`config.mk`:
```
export PLATFORM = ihp-sg13g2
export DESIGN_NAME = rom_program_sequencer_flat
export DESIGN_NICKNAME = d
export VERILOG_FILES = /design/src/rtl/rom_program_sequencer_if.sv /design/src/rtl/rom_program_sequencer.sv /design/src/flat_wrapper.sv
export SDC_FILE = /design/constraint.sdc
export NUM_CORES = 1
export LEC_CHECK = 0
export ABC_AREA = 1
export BUFFER_PORTS_ARGS = -buffer_cell sg13g2_buf_2
export CORE_ASPECT_RATIO = 0.9
export CORE_MARGIN = 20
export CORE_UTILIZATION = 55
export DETAILED_ROUTE_END_ITERATION = 10
export HOLD_SLACK_MARGIN = 0.1
export PLACE_DENSITY_LB_ADDON = 0.2
export SLEW_MARGIN = 30
export SYNTH_ARGS = -nofsm -noshare
export SYNTH_HDL_FRONTEND = slang
export SYNTH_SLANG_ARGS = --single-unit
export TNS_END_PERCENT = 5
```
`constraint.sdc`:
```
create_clock -name clk -period 1.5 [get_ports clk]
set_input_delay 0.075 -clock clk [delete_from_list [all_inputs] [get_ports clk]]
set_output_delay 0.075 -clock clk [all_outputs]
set_load 0.02 [all_outputs]
```
`src/rtl/rom_program_sequencer_if.sv`:
```
// Issue channel between the program sequencer and the datapath.
// The master side presents a decoded operation; the slave side accepts it.
interface rom_program_sequencer_if;
    logic       op_valid;
    logic       op_ready;
    logic [2:0] op_code;
    logic [2:0] op_a;
    logic [1:0] op_b;

    modport master (
        output op_valid,
        output op_code,
        output op_a,
        output op_b,
        input  op_ready
    );

    modport slave (
        input  op_valid,
        input  op_code,
        input  op_a,
        input  op_b,
        output op_ready
    );
endinterface

```
`src/rtl/rom_program_sequencer.sv`:
```
// Fetch/decode sequencer for the lab processor's program ROM. Jumps and halts are
// resolved here; execute-class opcodes go out to the datapath over a valid/ready channel.
module rom_program_sequencer #(
    parameter int unsigned ADDR_W     = 5,
    parameter int unsigned DATA_W     = 8,
    parameter int unsigned STEP_LIMIT = 255
) (
    input  logic                            clk,
    input  logic                            rst_n,
    input  logic                            start,
    output logic [ADDR_W-1:0]               rom_addr,
    input  logic [DATA_W-1:0]               rom_data,
    input  logic                            zero_flag,
    rom_program_sequencer_if.master         op_if,
    output logic [ADDR_W-1:0]               pc,
    output logic                            busy,
    output logic                            halted,
    output logic                            err
);

    localparam int unsigned StepW = 8;

    localparam logic [2:0] OpJmp  = 3'b101;
    localparam logic [2:0] OpJz   = 3'b110;
    localparam logic [2:0] OpHalt = 3'b111;

    typedef enum logic [2:0] {
        StIdle,
        StFetch,
        StDecode,
        StIssue,
        StHalt
    } state_e;

    state_e              state_q, state_d;
    logic [ADDR_W-1:0]   pc_q, pc_d;
    logic [DATA_W-1:0]   ir_q, ir_d;
    logic [StepW-1:0]    step_cnt_q, step_cnt_d;
    logic [2:0]          op_code_q, op_code_d;
    logic [2:0]          op_a_q, op_a_d;
    logic [1:0]          op_b_q, op_b_d;
    logic                op_valid_q, op_valid_d;
    logic                err_q, err_d;

    logic [2:0]          ir_opcode;
    logic [ADDR_W-1:0]   ir_target;

    assign ir_opcode = ir_q[DATA_W-1 -: 3];
    assign ir_target = ir_q[ADDR_W-1:0];

    always_comb begin
        state_d    = state_q;
        pc_d       = pc_q;
        ir_d       = ir_q;
        step_cnt_d = step_cnt_q;
        op_code_d  = op_code_q;
        op_a_d     = op_a_q;
        op_b_d     = op_b_q;
        op_valid_d = op_valid_q;
        err_d      = err_q;

        unique case (state_q)
            StIdle, StHalt: begin
                if (start) begin
                    pc_d       = '0;
                    step_cnt_d = '0;
                    err_d      = 1'b0;
                    state_d    = StFetch;
                end
            end

            StFetch: begin
                ir_d    = rom_data;
                state_d = StDecode;
            end

            StDecode: begin
                // Watchdog: the instruction in ir is dropped and pc stays on it.
                if (step_cnt_q == StepW'(STEP_LIMIT)) begin
                    err_d   = 1'b1;
                    state_d = StHalt;
                end else begin
                    step_cnt_d = step_cnt_q + StepW'(1);
                    case (ir_opcode)
                        OpJmp: begin
                            // A jump to itself marks the end of the program.
                            if (ir_target == pc_q) begin
                                state_d = StHalt;
                            end else begin
                                pc_d    = ir_target;
                                state_d = StFetch;
                            end
                        end
                        OpJz: begin
                            pc_d    = zero_flag ? ir_target : pc_q + ADDR_W'(1);
                            state_d = StFetch;
                        end
                        OpHalt: begin
                            state_d = StHalt;
                        end
                        default: begin
                            op_code_d  = ir_opcode;
                            op_a_d     = ir_q[4:2];
                            op_b_d     = ir_q[1:0];
                            op_valid_d = 1'b1;
                            state_d    = StIssue;
                        end
                    endcase
                end
            end

            StIssue: begin
                if (op_valid_q && op_if.op_ready) begin
                    op_valid_d = 1'b0;
                    pc_d       = pc_q + ADDR_W'(1);
                    state_d    = StFetch;
                end
            end

            default: begin
                state_d = StIdle;
            end
        endcase
    end

    always_ff @(posedge clk or negedge rst_n) begin
        if (!rst_n) begin
            state_q    <= StIdle;
            pc_q       <= '0;
            ir_q       <= '0;
            step_cnt_q <= '0;
            op_code_q  <= '0;
            op_a_q     <= '0;
            op_b_q     <= '0;
            op_valid_q <= 1'b0;
            err_q      <= 1'b0;
        end else begin
            state_q    <= state_d;
            pc_q       <= pc_d;
            ir_q       <= ir_d;
            step_cnt_q <= step_cnt_d;
            op_code_q  <= op_code_d;
            op_a_q     <= op_a_d;
            op_b_q     <= op_b_d;
            op_valid_q <= op_valid_d;
            err_q      <= err_d;
        end
    end

    assign rom_addr       = pc_q;
    assign pc             = pc_q;
    assign busy           = (state_q == StFetch) || (state_q == StDecode) ||
                            (state_q == StIssue);
    assign halted         = (state_q == StHalt);
    assign err            = err_q;

    assign op_if.op_valid = op_valid_q;
    assign op_if.op_code  = op_code_q;
    assign op_if.op_a     = op_a_q;
    assign op_if.op_b     = op_b_q;

endmodule

```
`src/flat_wrapper.sv`:
```
// flat-port wrapper written by rule: the top's interface ports become plain ports
module rom_program_sequencer_flat 
#(
    parameter int unsigned ADDR_W     = 5,
    parameter int unsigned DATA_W     = 8,
    parameter int unsigned STEP_LIMIT = 255
)
  (clk, rst_n, start, rom_addr, rom_data, zero_flag, pc, busy, halted, err, op_if_op_valid, op_if_op_code, op_if_op_a, op_if_op_b, op_if_op_ready);
  rom_program_sequencer_if op_if_i ();
  input  logic clk;
  input  logic rst_n;
  input  logic start;
  output logic [ADDR_W-1:0] rom_addr;
  input  logic [DATA_W-1:0] rom_data;
  input  logic zero_flag;
  output logic [ADDR_W-1:0] pc;
  output logic busy;
  output logic halted;
  output logic err;
  output wire logic [$bits(op_if_i.op_valid)-1:0] op_if_op_valid;
  output wire logic [$bits(op_if_i.op_code)-1:0] op_if_op_code;
  output wire logic [$bits(op_if_i.op_a)-1:0] op_if_op_a;
  output wire logic [$bits(op_if_i.op_b)-1:0] op_if_op_b;
  input wire logic [$bits(op_if_i.op_ready)-1:0] op_if_op_ready;
  assign op_if_op_valid = op_if_i.op_valid;
  assign op_if_op_code = op_if_i.op_code;
  assign op_if_op_a = op_if_i.op_a;
  assign op_if_op_b = op_if_i.op_b;
  assign op_if_i.op_ready = op_if_op_ready;
  rom_program_sequencer #(.ADDR_W(ADDR_W), .DATA_W(DATA_W), .STEP_LIMIT(STEP_LIMIT)) u_core (.clk(clk), .rst_n(rst_n), .start(start), .rom_addr(rom_addr), .rom_data(rom_data), .zero_flag(zero_flag), .op_if(op_if_i), .pc(pc), .busy(busy), .halted(halted), .err(err));
endmodule
```
`ihp-sg13g2_excerpts/config.mk`:
```
# Excerpt of ihp-sg13g2/config.mk
# A value set with ?= is a default, which the design's own settings replace.
export DONT_USE_CELLS += \
sg13g2_lgcp_1 \
sg13g2_sighold \
sg13g2_slgcp_1 \
sg13g2_dfrbp_2
export IO_PLACER_V ?= Metal2
export IO_PLACER_H ?= Metal3
export MIN_ROUTING_LAYER    ?= Metal2
export MAX_ROUTING_LAYER    ?= Metal5
```
`ihp-sg13g2_excerpts/tech.lef`:
```
# Excerpt of ihp-sg13g2/lef/sg13g2_tech.lef
LAYER Metal2
  TYPE ROUTING ;
  DIRECTION VERTICAL ;
  PITCH 0.48 ;
  WIDTH 0.20 ;
END Metal2
LAYER Metal3
  TYPE ROUTING ;
  DIRECTION HORIZONTAL ;
  PITCH 0.42 ;
  WIDTH 0.20 ;
END Metal3
LAYER Metal4
  TYPE ROUTING ;
  DIRECTION VERTICAL ;
  PITCH 0.48 ;
  WIDTH 0.20 ;
END Metal4
LAYER Metal5
  TYPE ROUTING ;
  DIRECTION HORIZONTAL ;
  PITCH 0.42 ;
  WIDTH 0.20 ;
END Metal5
# Excerpt of ihp-sg13g2/lef/sg13g2_stdcell.lef
SITE CoreSite
  CLASS CORE ;
  SIZE 0.48 BY 3.78 ;
END CoreSite
```
`ihp-sg13g2_excerpts/setRC.tcl`:
```
# Excerpt of ihp-sg13g2/setRC.tcl
# Resistance in kohm and capacitance in pF, per um of wire. Final timing uses extracted values instead.
set_layer_rc -layer Metal2 -resistance 2.53519E-03 -capacitance 1.69121E-04
set_layer_rc -layer Metal3 -resistance 1.54329E-03 -capacitance 1.82832E-04
set_layer_rc -layer Metal4 -resistance 6.31424E-04 -capacitance 1.66454E-04
set_layer_rc -layer Metal5 -resistance 6.84051E-04 -capacitance 8.57431E-05
set_wire_rc -signal -resistance 2.07259E-03 -capacitance 1.73072E-04
set_wire_rc -clock -resistance 2.48603E-03 -capacitance 1.44812E-04
```
`ihp-sg13g2_excerpts/cells.lib`:
```
/* An excerpt, not the whole library; the values are those that the flow read. Cells: for some kinds
   of gate, the type with the most total area after synthesis (run 1). Some cells of the worst setup
   path after layout (run 1) are included. Delay tables are given for some arcs of that path, cut to
   the rows and columns near its slews and loads. Of an arc's conditions, only those that set its
   delay on the path are kept. The other tables are samples, cut to their first index points. Other
   cells, attributes and tables are omitted. */
/* ihp-sg13g2/lib/sg13g2_stdcell_typ_1p20V_25C.lib */
library (sg13g2_stdcell_typ_1p20V_25C) {
  delay_model : table_lookup;
  capacitive_load_unit (1,pf);
  leakage_power_unit : "1pW";
  time_unit : "1ns";
  voltage_unit : "1V";
  input_threshold_pct_fall : 50;
  input_threshold_pct_rise : 50;
  nom_temperature : 25;
  nom_voltage : 1.2;
  output_threshold_pct_fall : 50;
  output_threshold_pct_rise : 50;
  slew_lower_threshold_pct_fall : 20;
  slew_lower_threshold_pct_rise : 20;
  slew_upper_threshold_pct_fall : 80;
  slew_upper_threshold_pct_rise : 80;
  operating_conditions (sg13g2_stdcell_typ_1p20V_25C) {
    process : 1;
    temperature : 25;
    voltage : 1.2;
  }
  power_lut_template (POWER_7x7ds1) {
    variable_1 : input_transition_time;
    variable_2 : total_output_net_capacitance;
  }
  lu_table_template (TIMING_DELAY_7x7ds1) {
    variable_1 : input_net_transition;
    variable_2 : total_output_net_capacitance;
  }
  power_lut_template (passive_POWER_7x1ds1) {
    variable_1 : input_transition_time;
  }
  cell (sg13g2_buf_1) {
    area : 7.2576;
    pin (X) {
      direction : "output";
      function : "A";
      timing () {
        related_pin : "A";
        timing_sense : positive_unate;
        timing_type : combinational;
        cell_rise (TIMING_DELAY_7x7ds1) {
          index_1 ("0.0186, 0.0966, 0.174, 0.3294");
          index_2 ("0.0234, 0.039");
          values ( \
            "0.115315, 0.158891", \
            "0.149228, 0.192875", \
            "0.170779, 0.214343", \
            "0.202704, 0.246186" \
          );
        }
      }
    }
    pin (A) {
      direction : "input";
      capacitance : 0.00226339;
    }
  }
  cell (sg13g2_dfrbpq_1) {
    area : 48.9888;
    cell_leakage_power : 510.516;
    pin (Q) {
      direction : "output";
      function : "IQ";
      timing () {
        related_pin : "CLK";
        timing_sense : non_unate;
        timing_type : rising_edge;
        cell_rise (TIMING_DELAY_7x7ds1) {
          index_1 ("0.0186, 0.0966");
          index_2 ("0.001, 0.0234");
          values ( \
            "0.156312, 0.221556", \
            "0.193883, 0.259702" \
          );
        }
      }
    }
    pin (CLK) {
      direction : "input";
      capacitance : 0.00276968;
      internal_power () {
        rise_power (passive_POWER_7x1ds1) {
          index_1 ("0.0186, 0.0966");
          values ( \
            "0.0110468, 0.0106605" \
          );
        }
      }
    }
    pin (D) {
      direction : "input";
      capacitance : 0.00141962;
    }
    pin (RESET_B) {
      direction : "input";
      capacitance : 0.00508666;
    }
    ff (IQ,IQN) {
      clear : "RESET_B'";
      clocked_on : "CLK";
      next_state : "D";
    }
  }
  cell (sg13g2_nand2_1) {
    area : 7.2576;
    cell_leakage_power : 81.2456;
    pin (Y) {
      direction : "output";
      function : "!(A*B)";
      timing () {
        related_pin : "A";
        timing_sense : negative_unate;
        timing_type : combinational;
        cell_fall (TIMING_DELAY_7x7ds1) {
          index_1 ("0.0966, 0.174");
          index_2 ("0.001, 0.0234");
          values ( \
            "0.0529312, 0.165599", \
            "0.0657727, 0.201198" \
          );
        }
      }
      internal_power () {
        related_pin : "B";
        rise_power (POWER_7x7ds1) {
          index_1 ("0.0186, 0.0966");
          index_2 ("0.001, 0.0234, 0.039");
          values ( \
            "0.00191815, 0.00206323, 0.00203896", \
            "0.00176814, 0.00192937, 0.00193448" \
          );
        }
      }
    }
    pin (A) {
      direction : "input";
      capacitance : 0.00288593;
    }
    pin (B) {
      direction : "input";
      capacitance : 0.00297812;
    }
  }
  cell (sg13g2_nand2b_2) {
    area : 14.5152;
    pin (Y) {
      direction : "output";
      function : "!(!A_N*B)";
      timing () {
        related_pin : "A_N";
        timing_sense : positive_unate;
        timing_type : combinational;
        cell_fall (TIMING_DELAY_7x7ds1) {
          index_1 ("0.0966, 0.174");
          index_2 ("0.001, 0.0468");
          values ( \
            "0.122387, 0.226631", \
            "0.148539, 0.254066" \
          );
        }
      }
    }
    pin (A_N) {
      direction : "input";
      capacitance : 0.00219968;
    }
    pin (B) {
      direction : "input";
      capacitance : 0.00561566;
    }
  }
  cell (sg13g2_nor3_2) {
    area : 16.3296;
    pin (Y) {
      direction : "output";
      function : "!(A+B+C)";
      timing () {
        related_pin : "C";
        timing_sense : negative_unate;
        timing_type : combinational;
        cell_rise (TIMING_DELAY_7x7ds1) {
          index_1 ("0.0186, 0.0966");
          index_2 ("0.001, 0.0468");
          values ( \
            "0.0462979, 0.253526", \
            "0.0695274, 0.282839" \
          );
        }
      }
    }
    pin (A) {
      direction : "input";
      capacitance : 0.00575969;
    }
    pin (B) {
      direction : "input";
      capacitance : 0.0057518;
    }
    pin (C) {
      direction : "input";
      capacitance : 0.00557185;
    }
  }
  cell (sg13g2_o21ai_1) {
    area : 9.072;
    cell_leakage_power : 126.64;
    pin (Y) {
      direction : "output";
      function : "!((A1+A2)*B1)";
      timing () {
        related_pin : "B1";
        timing_sense : negative_unate;
        timing_type : combinational;
        when : "(!A1 * A2)";
        cell_rise (TIMING_DELAY_7x7ds1) {
          index_1 ("0.0186, 0.0966, 0.174");
          index_2 ("0.001, 0.0234");
          values ( \
            "0.0262113, 0.103863", \
            "0.049992, 0.147256", \
            "0.0625123, 0.18345" \
          );
        }
      }
    }
    pin (A1) {
      direction : "input";
      capacitance : 0.00337155;
    }
    pin (A2) {
      direction : "input";
      capacitance : 0.0033406;
    }
    pin (B1) {
      direction : "input";
      capacitance : 0.00320963;
    }
  }
}
```
After elaboration in Yosys (flattened, before gate mapping)
Cells that the tools add are included.
W data, S select, Z words.
{"block": "word_totals", "word_cells": 67, "output_inout_bits": 22, "reg_bits": 34}
{"block": "classes", "eq_ne": 16, "n_mux": 23, "n_addsub": 2, "n_reduce_logical": 15, "bitwise": 2}
{"op": "$mux W5", "n": 5}
{"op": "$mux W8", "n": 2}
{"op": "$pmux W8 S2", "n": 1}
{"op": "$pmux W5 S3", "n": 1}
{"op": "$eq A3 B3 Y1 const B", "n": 4}
{"op": "$mux W3", "n": 4}
{"op": "$pmux W3 S4", "n": 1}
{"op": "$pmux W5 S2", "n": 1}
{"op": "$pmux W3 S3", "n": 1}
{"op": "$reduce_and A3 Y1", "n": 3}
{"op": "$add A8 B1 Y8 const B", "n": 1}
{"op": "$eq A8 B8 Y1 const B", "n": 1}
{"op": "$eq A3 B2 Y1 const B", "n": 2}
{"op": "$ne A2 B2 Y1 const B", "n": 3}
{"op": "$ne A3 B3 Y1 const B", "n": 2}
{"op": "$reduce_and A6 Y1", "n": 1}
{"op": "$add A5 B1 Y5 const B", "n": 1}
{"op": "$eq A5 B5 Y1", "n": 1}
{"op": "$mux W1", "n": 5}
{"op": "$ne A2 B1 Y1 const B", "n": 2}
{"op": "$pmux W1 S2", "n": 2}
{"op": "$reduce_and A4 Y1", "n": 1}
{"op": "$reduce_bool A2 Y1", "n": 2}
{"op": "$eq A3 B1 Y1 const B", "n": 1}
{"op": "8 further kinds", "n": 10}

Depth between registers and ports, before layout
Gate-level depths: netlist (run 1).
{"block": "logic_depth", "ltp_word": 5, "ltp_mapped": 11, "depth_no_buf": 11}

Worst setup path after synthesis (run 1)
Ideal clock, no wire load.
{"block": "synth_timing", "path_type": "register to register", "from": "register u_core.step_cnt_q[0]", "to": "register u_core.state_q[1]", "arrival_time_ps": 1029, "setup_time_ps": 129, "synth_period_minus_slack_ps": 1158, "setup_slack_ps": 342, "path_stages_with_launch": 9, "path_buffers": 2, "required_ps": 1371, "path_cell_list": "dfrbpq_1 nand2_2 nor3_2 nand4_1 nand2b_2 nand3_1 buf_8 buf_16 nand3_1"}
{"block": "synth_via", "elab_chain_cells": 3}
{"element": "start, declared", "line_no": "rom_program_sequencer.sv:38", "source": "logic [StepW-1:0] step_cnt_q, step_cnt_d;"}
{"element": "start signal, assigned", "line_no": "rom_program_sequencer.sv:141", "source": "step_cnt_q <= step_cnt_d;"}
{"element": "$eq A8 B8 Y1", "line_no": "rom_program_sequencer.sv:79", "source": "if (step_cnt_q == StepW'(STEP_LIMIT)) begin"}
{"element": "$mux W3", "line_no": "rom_program_sequencer.sv:79"}
{"element": "$pmux W3 S4", "line_no": "rom_program_sequencer.sv:62", "source": "unique case (state_q)"}
{"element": "end signal, assigned", "line_no": "rom_program_sequencer.sv:128", "source": "state_q <= StIdle;"}
{"element": "end signal, assigned", "line_no": "rom_program_sequencer.sv:138", "source": "state_q <= state_d;"}
{"element": "end, declared", "line_no": "rom_program_sequencer.sv:35", "source": "state_e state_q, state_d;"}
No other way between the ends.
A chain may end at the register's enable or synchronous reset.

Worst setup path in the final report (run 1)
{"block": "layout_timing", "from": "register u_core.step_cnt_q[0]", "to": "register u_core.op_code_q[0], in the netlist u_core.op_if.op_code[0]"}
{"block": "layout_via", "elab_chain_cells": 3}
{"element": "$eq A8 B8 Y1", "line_no": "rom_program_sequencer.sv:79"}
{"element": "$not A1 Y1 (no source line)"}
{"element": "$reduce_and A3 Y1 (no source line)"}
{"element": "end signal, assigned", "line_no": "rom_program_sequencer.sv:142", "source": "op_code_q <= op_code_d;"}
{"element": "end, declared", "line_no": "rom_program_sequencer.sv:39", "source": "logic [2:0] op_code_q, op_code_d;"}
No other way between the ends.

Cells and area after synthesis (run 1), for the excerpt's cell types
{"cell_type": "dfrbpq_1", "n": 34, "total_area_um2": 1665.6}
{"cell_type": "nand2_1", "n": 42, "total_area_um2": 304.8}
{"cell_type": "o21ai_1", "n": 23, "total_area_um2": 208.7}
{"cell_type": "buf_1", "n": 7, "total_area_um2": 50.8}
{"cell_type": "nor3_2", "n": 2, "total_area_um2": 32.7}
{"cell_type": "nand2b_2", "n": 1, "total_area_um2": 14.5}
{"cell_type": "types not in the excerpt (16)", "n": 103, "total_area_um2": 934.4}
{"cell_type": "total", "n": 212, "total_area_um2": 3211.5}

Slew, load and delay along the final worst setup path (run 1)
Extracted parasitics: loads include the wires, and delays are computed at the effective capacitance, not at the whole load.
{"block": "layout_launch", "path_type": "register to register", "launch_clock_arrival_ns": 0.2129}
{"cell_type": "dfrbpq_1", "arc": "CLK to Q", "edges": "rise to rise", "input_wire_delay_ns": 0.0000, "input_transition_ns": 0.0372, "fanout": 4, "output_load_pF": 0.0218, "cell_delay_ns": 0.2259, "out_arrival_ns": 0.4388}
{"cell_type": "nand2_2", "arc": "B to Y", "edges": "rise to fall", "input_wire_delay_ns": 0.0004, "input_transition_ns": 0.0958, "fanout": 3, "output_load_pF": 0.0137, "cell_delay_ns": 0.0882, "out_arrival_ns": 0.5274}
{"cell_type": "nor3_2", "arc": "C to Y", "edges": "fall to rise", "input_wire_delay_ns": 0.0002, "input_transition_ns": 0.0603, "fanout": 4, "output_load_pF": 0.0158, "cell_delay_ns": 0.1268, "out_arrival_ns": 0.6545}
{"cell_type": "nand4_1", "arc": "D to Y", "edges": "rise to fall", "input_wire_delay_ns": 0.0001, "input_transition_ns": 0.1335, "fanout": 3, "output_load_pF": 0.0108, "cell_delay_ns": 0.1980, "out_arrival_ns": 0.8526}
{"cell_type": "nand2b_2", "arc": "A_N to Y", "edges": "fall to fall", "input_wire_delay_ns": 0.0001, "input_transition_ns": 0.1524, "fanout": 4, "output_load_pF": 0.0175, "cell_delay_ns": 0.1791, "out_arrival_ns": 1.0318}
{"cell_type": "nand3_1", "arc": "A to Y", "edges": "fall to rise", "input_wire_delay_ns": 0.0001, "input_transition_ns": 0.0695, "fanout": 6, "output_load_pF": 0.0266, "cell_delay_ns": 0.1263, "out_arrival_ns": 1.1582}
{"cell_type": "buf_1", "arc": "A to X", "edges": "rise to rise", "input_wire_delay_ns": 0.0004, "input_transition_ns": 0.1284, "fanout": 6, "output_load_pF": 0.0263, "cell_delay_ns": 0.1660, "out_arrival_ns": 1.3246}
{"cell_type": "nand2_1", "arc": "A to Y", "edges": "rise to fall", "input_wire_delay_ns": 0.0004, "input_transition_ns": 0.1136, "fanout": 1, "output_load_pF": 0.0048, "cell_delay_ns": 0.0758, "out_arrival_ns": 1.4007}
{"cell_type": "o21ai_1", "arc": "B1 to Y", "edges": "fall to rise", "input_wire_delay_ns": 0.0000, "input_transition_ns": 0.0545, "fanout": 1, "output_load_pF": 0.0034, "cell_delay_ns": 0.0465, "out_arrival_ns": 1.4472}
{"block": "layout_capture", "arrival_time_ns": 1.4473, "required_ns": 1.5868, "setup_slack_ns": 0.1396}

==> flow_summary_export.csv, run 1 <==
group,metric,value,unit
power,total_power,3.58,mW
setup_path,cp.required,1.59,ns
logic_synthesis,synth_flop_cell,"dfrbpq_1",
sta,min_period,1.36,ns
grt,grt_pass1_wl,8910,um
power,p_per_area,936,mW/mm^2
die,taps,0,
grt,grt_pass1_vias,1544,
final_layout,area_growth_syn_to_layout,19.0,%
setup_path,worstSetupEndpointType,"register",
clocking,cts.path.max_buffers,2,
run,maxCapViolations,0,
placed_design,place_congestion,0.526,
route,viasPerCell,5.42,
sta,hold_viol_final,0,
clocking,cts_buffers,9,
setup_path,critical-path-max-stage-delay,0.23,ns
setup_path,crit_path_start_kind,"register",
logic_synthesis,synthTopCellsByCount,"42 x nand2_1, 34 x dfrbpq_1, 23 x o21ai_1",
final_layout,post_route_cells_drive_above_1_share,0.204,
route,routed_wirelength,5600,um
logic_synthesis,synth_top_cells_by_area,"dfrbpq_1 52%, nand2_1 9.5%, o21ai_1 6.5%, nand3_1 4.8%, xnor2_1 4.5%",
clocking,root_buffer,"buf_4",
sta,finalClockSkew,0.00539,ns
clocking,insertion_delay,0.22,ns
setup_path,critPathKind,"reg2reg",
sta,max_freq,735,MHz
route,drc,0,
clocking,path_clk_slew,0.04,ns
route,num_vias,1490,
route,first_pass_iters,4,
route,drt_iter0_drc,78,
clocking,ctsHtreeMaxLevel,3,
grt,antenna_found_initial,0,
setup_path,cpLargestDelayFamily,"simple AND/OR/NAND/NOR gates",
sta,setup_ws,0.140,ns
final_layout,diodes,0,
sta,fin_setup_tns,0,ns
final_layout,fin_nets,284,
logic_synthesis,synth_most_common_cell,"nand2_1",
setup_path,arrival,1.45,ns
die,ioPinCount,35,
final_layout,fin_util,0.701,
logic_synthesis,syn_avg_cell_area,15.1,um^2
route,postRouteAntennaNets,0,
grt,grt_overflow_total,0,
setup_path,cp_slowest_cell,"dfrbpq_1",
placed_design,dpl.hpwl,4280,um
die,die_area,0.0136,mm^2
route,wire_per_inst,20.4,um
logic_synthesis,synth_area,0.00321,mm^2
logic_synthesis,synth_area_leader_cell,"dfrbpq_1",
power,cellLeakagePower,123,nW
power,vdd_drop_max,0.00702,V
sta,post-route-period-util,0.907,
logic_synthesis,synth_seq_cells,34,
clocking,cts_tree,"done",
sta,maxSlewHeadroom,0.880,
logic_synthesis,synth.distinct_cells,22,
grt,grt.total_usage,0.0597,
hold_path,hp-class,"in2reg",
final_layout,fin_cells,275,
setup_path,path_buf_inv,1,
die,die_w,121,um
die,die_h,112,um
placed_design,place_ws,0.117,ns
die,start_util,0.589,
logic_synthesis,ys_seq_area_frac,0.519,
sta,worstMarginPinSlew,0.302,ns
logic_synthesis,synth_top_area_share,0.519,
sta,drv_slew,0,
outcome,status,"finished clean",
setup_path,cp_cell_sequence,"nand2_2 -> nor3_2 -> nand4_1 -> nand2b_2 -> nand3_1 -> buf_1 -> nand2_1 -> o21ai_1",
sta,drv_fanout,0,
logic_synthesis,synthCells,212,
placed_design,portBuffers,34,
logic_synthesis,synth_nets,225,
sta,setup_viol,0,
clocking,cts.sinks,34,
die,core_area,0.00545,mm^2
placed_design,dp.cells,249,
grt,grt_start_max_net_pins,9,
logic_synthesis,ys_warn_count,1,
setup_path,crit_fanout,6,
die,core.rowCount,18,
-- metrics by stage --
step / hold slack (ns) / cell area [um^2]
after floorplan: 0.172 / 3210
after global placement: 0.251 / 3490
after detailed placement: 0.256 / 3490
after CTS: 0.149 / 3810
after global routing: 0.163 / 3820
final: 0.157 / 3820
-- registers in the layout (all words and copies together) (netlist names) --
| register | flops |
|---|---|
| u_core.step_cnt_q | 8 |
| u_core.ir_q | 8 |
| u_core.err | 1 |
| u_core.op_if.op_valid | 1 |
| u_core.op_if.op_code | 3 |
| u_core.pc | 5 |
| u_core.state_q | 3 |
| u_core.op_if.op_b | 2 |
| u_core.op_if.op_a | 3 |
-- layout make-up --
type	count	area (um^2)
clock buffer	9	131
clock inverter	6	32.7
fill	266	1630
inverter	26	149
multi-input combinational	143	1280
sequential	34	1670
timing repair buffer	57	568
-- power breakdown --
| part | internal, mW | switching [mW] |
|---|---|---|
| clock | 0.232 | 0.222 |
| sequential | 1.74 | 0.199 |
| combinational | 0.450 | 0.734 |
-- cell usage in the layout, fill, tap and decap left out, types with 9 or more instances in the layout --
master,synthesis,final
nor2_1,19,19
inv_1,22,28
dlygate4sd3_1,0,10
nand3_1,17,17
xnor2_1,10,10
buf_1,7,12
a21oi_1,13,13
dfrbpq_1,34,34
o21ai_1,23,23
nand2_1,42,42
buf_4,0,9
buf_2,0,35
-- cell families (layout without fill, tap and decap cells) --
group | count (synthesis) | count (layout) | synth area share
buffers and inverters | 35 | 98 | 0.0836
flip-flops | 34 | 34 | 0.519
AND/OR/NAND/NOR | 95 | 95 | 0.244
AO/OA/AOI/OAI | 38 | 38 | 0.109
XOR/XNOR | 10 | 10 | 0.0452
-- worst paths after layout --
| kind | startpoint | to | slack, ns | depth (start not counted) |
|---|---|---|---|---|
| worst min register to register | u_core.op_if.op_a[1] | u_core.op_if.op_a[1] | 0.30 | 2 |
| worst min-delay path | op_if_op_ready | u_core.state_q[1] | 0.16 | 4 |
| min in group asynchronous | rst_n | u_core.ir_q[4] | 0.43 | 2 |
| worst max-delay path | u_core.step_cnt_q[0] | u_core.op_if.op_code[0] | 0.14 | 8 |
| worst max register to register | u_core.step_cnt_q[0] | u_core.op_if.op_code[0] | 0.14 | 8 |
| max in group asynchronous | rst_n | u_core.step_cnt_q[0] | 0.55 | 4 |
-- metal layers --
layer / GRT usage / part of all wire / wire length, um / vias up
Metal5: 0 / 0 / 0 / -
Metal4: 0 / 0.0066 / 37 / 0
Metal3: 0.109 / 0.52 / 2900 / 11
Metal2: 0.132 / 0.48 / 2670 / 659
Metal1: - / - / - / 820
-- tightest hold or removal path: cells and delay by family --
kind,cells,cell delay (ns)
buffers and inverters,2,0.11
AND/OR/NAND/NOR,1,0.07
AO/OA/AOI/OAI,1,0.08
-- timing repair --
action | 4_1_cts | 5_1_grt
setup buffers | 0 | 1
gates resized for setup | 0 | 1
hold endpoints to repair | 13 | 0
hold buffers | 10 | 0
endpoints found under the setup margin | 0 | 7
(Power assumes the default switching activity.)
==> run 2, diff against run 1 <==
CORE_UTILIZATION = 50   (was 55)
clock period = 1.1 ns   (was 1.5 ns; I/O delays follow)
==> flow_summary_export.csv, run 2 (synthesis results as in run 1) <==
group,metric,value,unit
clocking,cts.sinks,34,
die,die_w,124,um
final_layout,final_common_cell,"nand2_1",
route,wl_metal2,2760,um
setup_path,worstSetupEndpointType,"register",
final_layout,diodes,0,
outcome,status,"finished clean",
route,num_vias,1539,
sta,worstMarginPinSlew,0.239,ns
clocking,root_buffer,"buf_4",
die,die_h,116,um
run,maxCapViolations,0,
die,taps,0,
route,first_pass_iters,4,
clocking,cts.path.max_buffers,2,
route,routed-wl-metal3,2940,um
setup_path,regToRegSetupSlack,0.0009,ns
hold_path,hp-class,"in2reg",
final_layout,area_growth_syn_to_layout,24.4,%
die,die_area,0.0144,mm^2
sta,hold_ws,0.122,ns
clocking,cts_buffers,9,
sta,post-route-period-util,0.999,
route,drt_iter0_drc,53,
setup_path,critPathKind,"reg2reg",
route,viasPerCell,5.25,
grt,grt_start_max_net_pins,9,
power,vdd_drop_max,0.0207,V
sta,fin_setup_tns,0,ns
sta,setup_viol,0,
placed_design,place_ws,0.00487,ns
sta,drv_fanout,0,
grt,antenna_found_initial,0,
setup_path,crit_top_cell,"nand2_2",
final_layout,fin_nets,302,
final_layout,final_cell_mix,"37 x nand2_1, 36 x buf_2, 33 x dfrbpq_1",
setup_path,cp_cell_sequence,"nand2_2 -> nor3_2 -> nand4_1 -> nand2b_2 -> buf_2 -> nand2_2 -> nand2_2 -> o21ai_1",
hold_path,min_from,"op_if_op_ready",
hold_path,hold_path_depth,4,
final_layout,fill_cells,307,
grt,grt_pass1_vias,1639,
sta,finalClockSkew,0.00628,ns
final_layout,post_route_cells_drive_above_1_share,0.225,
die,ioPinCount,35,
setup_path,crit_fanout,5,
power,p_per_area,1260,mW/mm^2
clocking,cts_tree,"done",
route,postRouteAntennaNets,0,
hold_path,hold_path_end,"u_core.state_q[1]",
grt,grt.total_usage,0.0577,
die,core.rowCount,19,
grt,grt_overflow_total,0,
route,drc,0,
die,start_util,0.532,
die,core_area,0.00603,mm^2
setup_path,cp_slowest_cell,"dfrbpq_1",
grt,grt_pass1_wl,9280,um
setup_path,critical-path-max-stage-delay,0.19,ns
route,wire_per_inst,19.6,um
placed_design,place_congestion,0.515,
sta,maxSlewHeadroom,0.905,
sta,setup_ws,0.000948,ns
sta,min_period,1.10,ns
setup_path,reg2reg_depth,8,
route,routed_wirelength,5750,um
sta,rsz0062_at_grt,"yes",
setup_path,cp.required,1.19,ns
setup_path,r2r_end,"u_core.step_cnt_q[3]",
power,cellLeakagePower,153,nW
clocking,insertion_delay,0.22,ns
placed_design,dpl.hpwl,4420,um
setup_path,arrival,1.19,ns
route,wl_metal4,41,um
clocking,ctsHtreeMaxLevel,3,
setup_path,crit_path_start_kind,"register",
sta,max_freq,910,MHz
clocking,path_clk_slew,0.04,ns
sta,hold_viol_final,0,
setup_path,r2r_start,"u_core.step_cnt_q[0]",
sta,drv_slew,0,
placed_design,portBuffers,34,
## run 2: worst max path at each step
stage | start | to | cells past startpoint
4_1_cts | u_core.step_cnt_q[1] | u_core.step_cnt_q[4] | 8
2_1_floorplan | u_core.step_cnt_q[0] | u_core.state_q[1] | 8
3_5_place_dp | u_core.step_cnt_q[0] | u_core.op_if.op_a[2] | 8
3_3_place_gp | u_core.state_q[2] | u_core.pc[4] | 10
6_report | u_core.step_cnt_q[0] | u_core.step_cnt_q[3] | 8
5_1_grt | u_core.step_cnt_q[0] | u_core.step_cnt_q[4] | 8
## run 2: worst max-delay path, delay by kind of cell (launching register included)
family                 cells  cell delay (ns)
AND/OR/NAND/NOR            6             0.58
flip-flops                 1             0.19
AO/OA/AOI/OAI              1             0.12
buffers and inverters      1             0.09
## run 2: cell type report
cell class / count / area, um^2 / share of cell area
Sequential cell: 34 / 1670 / 0.418
Timing Repair Buffer: 75 / 715 / 0.179
Inverter: 26 / 149 / 0.0373
Clock buffer: 9 / 131 / 0.0327
Clock inverter: 6 / 32.7 / 0.00818
Multi-Input combinational cell: 143 / 1300 / 0.325
## run 2: report_power, final
| part | internal [mW] | switching [mW] | total [mW] |
|---|---|---|---|
| Sequential | 2.37 | 0.221 | 2.59 |
| Combinational | 0.717 | 1.12 | 1.84 |
| Clock | 0.316 | 0.297 | 0.612 |
| Total | 3.41 | 1.64 | 5.04 |
## run 2: routing by layer
| layer | up-vias | GRT usage | part of all wire |
|---|---|---|---|
| Metal1 | 863 | - | - |
| Metal2 | 666 | 0.126 | 0.48 |
| Metal3 | 10 | 0.107 | 0.51 |
| Metal4 | 0 | 0 | 0.0071 |
| Metal5 | - | 0 | 0 |
## run 2: per-stage QoR
stage               area, um^2  std cells  total power [mW]   util
floorplan                 3210        212              3.80      -
global route              3990        293              5.37  0.662
global placement          3630        267              4.35  0.602
finish                    3990        293              5.04  0.662
detailed placement        3630        267              4.37  0.602
CTS                       3970        293              5.02  0.658
## run 2: repair_timing
item                                   4_1_cts  5_1_grt
endpoints found under the hold margin       11        0
gates resized for setup                      1        7
cloned                                       0        0
setup buffers                                1        0
pin swaps                                    0        1
setup endpoints to repair                    8       23
hold buffers                                10        0
